`src/rtl/kill_detect_pkg.sv`:
```
// Shared game definitions: visible raster extents and the hit-emitter state set.
package kill_detect_pkg;

    localparam int unsigned H_VISIBLE_DEF = 640;
    localparam int unsigned V_VISIBLE_DEF = 480;

    typedef enum logic [1:0] {
        IDLE = 2'd0,
        EMIT = 2'd1,
        GAP  = 2'd2
    } kd_state_e;

endpackage

```
`src/rtl/kill_detect_lowest_set.sv`:
```
// One-hot select of the lowest set bit of a request vector.
module lowest_set #(
    parameter int unsigned W = 4
) (
    input  logic [W-1:0] req_i,
    output logic [W-1:0] grant_o
);

    // Two's-complement trick: req & -req isolates the least significant one.
    assign grant_o = req_i & (~req_i + W'(1));

endmodule

```
`src/rtl/kill_detect.sv`:
```
// Per-frame bullet/enemy hit detector; publishes a hit vector at frame end and
// serializes the hits into spaced single-cycle killed pulses.
module kill_detect
    import kill_detect_pkg::*;
#(
    parameter int unsigned N_ENEMIES = 4,
    parameter int unsigned H_VISIBLE = H_VISIBLE_DEF,
    parameter int unsigned V_VISIBLE = V_VISIBLE_DEF
) (
    input  logic                 clk,
    input  logic                 reset,
    input  logic [9:0]           x,
    input  logic [8:0]           y,
    input  logic                 active,
    input  logic                 render_bullet,
    input  logic [N_ENEMIES-1:0] render_enemy,
    output logic [N_ENEMIES-1:0] enemy_hit,
    output logic                 killed,
    output logic                 busy
);

    kd_state_e              state_q, state_d;
    logic [N_ENEMIES-1:0]   acc_q, acc_d;
    logic [N_ENEMIES-1:0]   pend_q, pend_d;
    logic [N_ENEMIES-1:0]   hit_q, hit_d;
    logic [N_ENEMIES-1:0]   overlap, acc_next, emit_sel, clr_mask;
    logic                   fe_q, fe_px, frame_end;
    logic                   killed_q, killed_d;
    logic                   busy_q, busy_d;

    lowest_set #(
        .W(N_ENEMIES)
    ) u_lowest_set (
        .req_i  (pend_q),
        .grant_o(emit_sel)
    );

    always_comb begin
        overlap = '0;
        if (active && render_bullet && (32'(x) < H_VISIBLE) && (32'(y) < V_VISIBLE)) begin
            overlap = render_enemy;
        end
        fe_px     = (32'(x) == H_VISIBLE - 1) && (32'(y) == V_VISIBLE - 1);
        frame_end = fe_px & ~fe_q;
        // Overlap on the frame-end cycle itself belongs to the closing frame.
        acc_next  = acc_q | overlap;
        acc_d     = frame_end ? '0 : acc_next;
        hit_d     = frame_end ? acc_next : '0;

        state_d  = state_q;
        killed_d = 1'b0;
        clr_mask = '0;
        case (state_q)
            IDLE: if (|pend_q) state_d = EMIT;
            EMIT: begin
                killed_d = 1'b1;
                clr_mask = emit_sel;
                state_d  = GAP;
            end
            GAP:     state_d = (|pend_q) ? EMIT : IDLE;
            default: state_d = IDLE;
        endcase

        // Latch is ORed after the clear so a same-cycle re-hit is not lost.
        pend_d = (pend_q & ~clr_mask) | hit_d;
        busy_d = (state_d != IDLE) | (|pend_d);
    end

    always_ff @(posedge clk or negedge reset) begin
        if (!reset) begin
            state_q  <= IDLE;
            acc_q    <= '0;
            pend_q   <= '0;
            hit_q    <= '0;
            fe_q     <= 1'b0;
            killed_q <= 1'b0;
            busy_q   <= 1'b0;
        end else begin
            state_q  <= state_d;
            acc_q    <= acc_d;
            pend_q   <= pend_d;
            hit_q    <= hit_d;
            fe_q     <= fe_px;
            killed_q <= killed_d;
            busy_q   <= busy_d;
        end
    end

    assign enemy_hit = hit_q;
    assign killed    = killed_q;
    assign busy      = busy_q;

endmodule

```
`config.mk`:
```
export PLATFORM = asap7
export DESIGN_NAME = kill_detect
export DESIGN_NICKNAME = d
export VERILOG_FILES = /design/src/rtl/kill_detect_pkg.sv /design/src/rtl/kill_detect_lowest_set.sv /design/src/rtl/kill_detect.sv
export SDC_FILE = /design/constraint.sdc
export NUM_CORES = 1
export LEC_CHECK = 0
export ABC_AREA = 1
export BUFFER_PORTS_ARGS = -buffer_cell BUFx3_ASAP7_75t_R
export CORE_ASPECT_RATIO = 1.4
export CORE_MARGIN = 1.2
export CORE_UTILIZATION = 37
export CORNER = TC
export DETAILED_ROUTE_END_ITERATION = 8
export PLACE_DENSITY = 0.7
export SYNTH_ARGS = -nofsm -noshare
export SYNTH_HDL_FRONTEND = slang
export SYNTH_HIERARCHICAL = 1
export SYNTH_MINIMUM_KEEP_SIZE = 0
export SYNTH_SLANG_ARGS = --single-unit
export TNS_END_PERCENT = 30
```
`constraint.sdc`:
```
# times in ps, capacitances in fF
create_clock -name clk -period 260 [get_ports clk]
set_input_delay 39 -clock clk [delete_from_list [all_inputs] [get_ports clk]]
set_output_delay 39 -clock clk [all_outputs]
set_load 5 [all_outputs]
```
==> metrics.txt, run 1 <==
clock-pin transition on the worst setup and hold timing paths=27 ps; nets=between 150 and 200; num rows=26; nature of the critical path endpoint=flip-flop; Worst Path Class, Setup=flip-flop to flip-flop; GPL Wtd Cong=between 0.4 and 0.5; PortBufs=32; Slew @ Worst Pin=about 50 ps; Post-DRT Antenna Nets=0; fmax=between 4 and 5 GHz; first drt pass iteration count=2; fraction of layout cells with a size suffix above 1=0.395; clock sink count=16; Reg2Reg Launch Point=pend_q[2]; H-tree depth=1; final-report hold violation count=0; # IOs=33; Layout area overhead=37.0%; Avg Cell Area, Syn=between 0.1 and 0.15 sq um; DRC errors left=0; RSZ-0062 raised after global routing=false; crit path time final=about 220 ps; Post-DP HPWL=around 230 um; Setup TNS Final=0 ps; Arrival @ worst endpoint=between 200 and 250 ps; # resized after CTS=0; Critical Path Start Type=flip-flop; Power Density=5230 mW/mm^2; final setup fails=0; CTS Buf Count=3; Max FO, Critical Path=3; n_diodes=0; post-route clock period utilization=0.837; initial DRC count=27; WL/cell=~1.2 um; routed wire length=roughly 250 um; Post-Synthesis Cells=a little over 100; CP top delay family=flip-flops; Seq/Total Area, Yosys=0.425; Core Area=36.4 sq um; deepest clock path buffer count=2; max-cap violations=0; total of fill cells in the finished design=just over 200; drt via density=4.46; clk root buf=BUFx2; Worst EP required=between 200 and 300 ps; reg-to-reg setup timing slack=about 42 ps; Chip Height=9.75 um; DR vias=between 900 and 1000; vias in the first global route=roughly 1000; GRT Total Usage=0.0459; Ys Warns=33; slowest stage cell, crit path=DFFASRHQNx1; first-pass GRT wire length=436 um; DIE WIDTH=roughly 7.6 um; DIE AREA=about 75 sq um; CP bufs+invs=2; Worst Hold Class=primary input to asynchronous set/reset pin; Worst path max stage delay=between 70 and 80 ps; skew final=approximately 3.8 ps; synthesis-stage register bit count=16; Max VDD drop=2.18 mV; CTS tree=done; remaining global-route overflow=0; Starting Density=0.392; Synth Flop Type=DFFASRHQNx1; Pins Over Slew Limit=0; Unique masters post-synth=21; Final Core Density=0.537; status=completed; worst path cell trace=INVx1 -> INVx2 -> NAND2x1 -> NOR2x2 -> AO21x1 -> OA21x2 -> NAND3x2; Slew HR=0.848; Static Leak=~15 nW; Design Power=102 uW; r2r endpoint=busy; Synth async-reset ratio=1.00; Mapped Area=about 14 sq um; worst-skew pair later-pin latency=around 43 ps; largest net degree at the start of global routing=17; reg2reg path depth=7
[cells by family after synthesis]
family | count (synthesis) | share of synthesized area
AOI/OAI and AO/OA | 17 | 0.140
other | 1 | 0.00306
DFF | 16 | 0.425
buffers and inverters | 26 | 0.0889
and+or+nand+nor | 41 | 0.343
[registers in the layout, summed over array words and instances (netlist names)]
name,flops
killed,1
busy,1
enemy_hit,4
fe_q,1
pend_q,4
state_q,1
acc_q,4
[worst max-delay path by stage]
stage,from,end,slack [ps],cells past startpoint
CTS,pend_q[0],busy,40,7
finish,pend_q[2],busy,42,7
detailed placement,y[5],busy,36,8
global route,pend_q[0],busy,33,7
floorplan,pend_q[2],busy,47,7
global placement,y[5],busy,39,8
[cell usage in the layout (no fill, tap or decap), types with 2 or more instances in the layout]
master        n
TIEHIx1      16
BUFx2         4
AOI21x1       6
NAND3x2       2
AND2x4        4
INVx1        19
NAND2x2       4
AO21x1        5
NOR2x1       15
INVx2         5
NOR2x2        5
OAI21x1       3
DFFASRHQNx1  16
NAND2x1       8
BUFx3        33
[through the flow]
| step | cells | instance area [sq um] | hold slack [ps] | worst slack, ps |
|---|---|---|---|---|
| 2_1_floorplan | 116 | 14.9 | 17.8 | 47.3 |
| 3_3_place_gp | 200 | 19.3 | 41.5 | 38.6 |
| 3_5_place_dp | 200 | 19.3 | 42.3 | 35.6 |
| 4_1_cts | 204 | 19.6 | 5.98 | 40.3 |
| 5_1_grt | 204 | 19.6 | 5.81 | 32.6 |
| 6_report | 204 | 19.6 | 5.63 | 42.4 |
[cell type report]
class                      count  area [sq um]  share of cell area
timing repair buffer          34          2.96               0.151
inverter                      25          1.20              0.0611
sequential                    16          6.07               0.310
tie                           16         0.700              0.0358
multi-input combinational     58          6.90               0.353
clock buffer                   3         0.219              0.0112
tap                           52          1.52              0.0776
[cell usage after synthesis, types with 2 or more instances]
library cell	n	area [sq um]
AND2x4	4	0.583
NOR2x2	5	0.729
DFFASRHQNx1	16	6.07
NAND2x2	4	0.583
NAND2x1	8	0.700
AO21x1	5	0.437
OAI21x1	3	0.350
NOR2x1	15	1.31
INVx1	19	0.831
INVx2	5	0.292
AOI21x1	6	0.700
NAND3x2	2	0.583
[per-layer routing]
metal	wire [um]	track usage
M7	0	0
M6	0	0
M5	5	0.0141
M4	35	0.0351
M3	127	0.0946
M2	78	0.0802
[power by group]
group          internal, mW  switching (mW)
Sequential           0.0459        0.000234
Combinational        0.0114          0.0115
Clock                0.0120          0.0213
Total                0.0692          0.0330
[what timing repair did]
| action | CTS | global route |
|---|---|---|
| hold endpoints to repair | 16 | 0 |
| hold buffers | 1 | 0 |
| setup buffers | 0 | 0 |
(Power assumes the default switching activity.)
==> inputs of run 2 (changes only) <==
--- a/config.mk
+++ b/config.mk
@@ -5,14 +5,14 @@
 export SDC_FILE = /design/constraint.sdc
 export NUM_CORES = 1
 export LEC_CHECK = 0
-export ABC_AREA = 1
+export ABC_AREA = 0
 export BUFFER_PORTS_ARGS = -buffer_cell BUFx3_ASAP7_75t_R
 export CORE_ASPECT_RATIO = 1.4
 export CORE_MARGIN = 1.2
 export CORE_UTILIZATION = 37
 export CORNER = TC
 export DETAILED_ROUTE_END_ITERATION = 8
-export PLACE_DENSITY = 0.7
+export PLACE_DENSITY = 0.74
 export SYNTH_ARGS = -nofsm -noshare
 export SYNTH_HDL_FRONTEND = slang
 export SYNTH_HIERARCHICAL = 1
==> constraint.sdc (replaced) <==
# times in ps, capacitances in fF
create_clock -name clk -period 190 [get_ports clk]
set_input_delay 28.5 -clock clk [delete_from_list [all_inputs] [get_ports clk]]
set_output_delay 28.5 -clock clk [all_outputs]
set_load 5 [all_outputs]
==> run 2 against run 1 <==
  * The run now ends with setup timing unresolved
  * Clock power up 95%
  * Die area down 14%
  * Critical path depth down 1
  * Sequential share of layout area up 2.9 points
  * Setup slack worse by 66 ps
  * Power up 50%
  * Fmax up 1.9%
  * Global-route usage up 0.39 points
  * Clock skew about the same
  * Area after synthesis down 19%
  * Non-clock buffer count up 13
  * Routed wire length down 6.1%
  * Largest cell class is now sequential cells
  * Largest power group is now clock
==> metrics.txt, run 2 <==
final-report hold violation count=0; WL/cell=approximately 1.2 um; adder-cell area share of the yosys netlist=0; Arrival @ worst endpoint=254 ps; drt via density=between 4 and 5; Worst EP required=around 230 ps; Post-Synthesis Cells=84; H-tree depth=1; final std cells w/o fill=194; num rows=23; cell area after layout=around 18 sq um; remaining global-route overflow=0; n_diodes=0; Avg Cell Area, Syn=0.138 sq um; Final Core Density=0.620; fraction of layout cells with a size suffix above 1=0.446; Layout area overhead=54.0%; skew final=between 3 and 4 ps; Slew @ Worst Pin=~68 ps; Static Leak=roughly 16 nW; GPL Wtd Cong=between 0.4 and 0.5; final setup fails=1; # resized after CTS=0; Post-DP HPWL=206 um; simple-gate portion of the synthesized area=0.269; Core Area=a little under 30 sq um; placed cell area=~17 sq um; most frequent cell after synthesis=INVx1; xor/xnor cell area share of the yosys netlist=0; most common cell after layout, fill and taps aside=BUFx3; Power Density=8560 mW/mm^2; crit path time final=214 ps; Chip Height=approximately 9 um; Mapped Area=approximately 12 sq um; Worst Path Class, Setup=flip-flop to flip-flop; largest family of logic cells by synthesized area=simple AND/OR/NAND/NOR gates; DIE AREA=between 60 and 70 sq um; initial DRC count=2; Synth async-reset ratio=1.00; largest net degree at the start of global routing=17; Critical Path Start Type=flip-flop; # IOs=33; Unique masters post-synth=21; Max VDD drop=~4.3 mV; clk root buf=BUFx2; nets=176; max-cap violations=0; Synth Flop Type=DFFASRHQNx1; Slew HR=0.789; DRC errors left=0; ranking of synthesized cells by area=DFFASRHQNx1 52%, INVx1 8.3%, AND4x1 6.2%; first-pass GRT wire length=just under 400 um; clock sink count=16; largest area contributor in the netlist=DFFASRHQNx1; RSZ-0062 raised after global routing=true; Starting Density=0.402; Design Power=153 uW; fmax=approximately 4.7 GHz; routed wire length=roughly 230 um; CTS tree=done; vias in the first global route=between 900 and 1000; CTS Buf Count=3; most frequent cells in the layout=45 x BUFx3, 21 x INVx1, 16 x DFFASRHQNx1, 16 x TIEHIx1; DR vias=just under 900; DIE WIDTH=between 7 and 8 um; PortBufs=32; Synth top cells by count=22 x INVx1, 16 x DFFASRHQNx1, 7 x AND4x1, 7 x NOR2x1, 6 x AND2x2; first drt pass iteration count=2; failing checks=setup timing; Max FO, Critical Path=3; deepest clock path buffer count=2; worst-skew pair later-pin latency=about 44 ps; GRT Total Usage=0.0497; nature of the critical path endpoint=flip-flop; Seq/Total Area, Yosys=0.523; status=finished with violations; Setup WS post-layout=-23.5 ps; synthesis-stage register bit count=16; top cell type's share of synthesized area=0.523; DP Cell Count=186; Worst Hold Class=primary input to flip-flop; Pins Over Slew Limit=0; clock-pin transition on the worst setup and hold timing paths=29 ps; Ys Warns=33; post-route clock period utilization=1.12; Post-DRT Antenna Nets=0; post-synthesis compound-gate area fraction=0.103
==> run 2: cell types whose count changed after synthesis, sizes merged, moves of 2 or more <==
cell and delta:
NAND3 -3, AND2 +4, AO21 +3, NAND2 -10
AND4 +7, OAI21 -3, AND3 +2, INV -3
AOI21 -3, NOR2 -13
==> run 2: kinds of logic (layout without fill, tap and decap cells) <==
logic type	after synthesis	in the layout
buffers and inverters	24	73
AOI/OAI and AO/OA	12	12
and+or+nand+nor	31	31
DFF	16	16
other	1	16
==> run 2: path summary, 6_finish.rpt <==
kind / slack, ps / from / cells after the start / to
max: -24 / pend_q[0] / 6 / busy
min: 14 / x[3] / 3 / fe_q
max reg2reg: -24 / pend_q[0] / 6 / busy
min reg2reg: 72 / state_q[0] / 2 / state_q[0]
max in group asynchronous: 153 / reset / 3 / killed
min in group asynchronous: 14 / reset / 3 / acc_q[1]
==> run 2: worst max-delay path, cell delays in order (launching register included) <==
cell,delay (ps)
DFFASRHQNx1,71
INVx2,13
NOR2x1,13
AND3x2,29
AOI21x1,10
AO21x2,28
OR5x2,45
==> run 2: cell type report <==
class	count	area, sq um
multi-input combinational	43	4.32
tap	46	1.34
fill	162	11.0
clock buffer	4	0.394
tie	16	0.700
sequential	16	6.07
inverter	22	0.977
timing repair buffer	47	4.08
==> run 2: through the flow <==
step	hold WS, ps	setup slack [ps]	setup TNS, ps
floorplan	7.34	-21.0	-30.1
detailed placement	31.3	-29.9	-190
global route	12.1	-29.9	-31.6
CTS	13.8	-23.8	-23.8
global placement	30.9	-25.2	-149
finish	13.9	-23.5	-23.5
==> run 2: timing repair <==
action,4_1_cts,5_1_grt
hold buffers,2,0
pin swaps,1,2
setup buffers,0,2
endpoints found under the hold margin,16,0
endpoints found under the setup margin,1,2
==> run 2: power breakdown <==
group,leakage [nW],total (mW),internal (mW),switching [mW]
Combinational,13.3,0.0249,0.0142,0.0107
Sequential,2.51,0.0630,0.0627,0.000273
Clock,0.443,0.0650,0.0338,0.0312
==> run 2: layer usage <==
layer  vias to the layer above  wire length (um)  global-route usage
M5                           0                11              0.0321
M6                           0                 0                   0
M4                           9                24              0.0229
M3                          48               117               0.102
M2                         445                78              0.0866
M7                           -                 0                   0
M1                         375                 -                   -
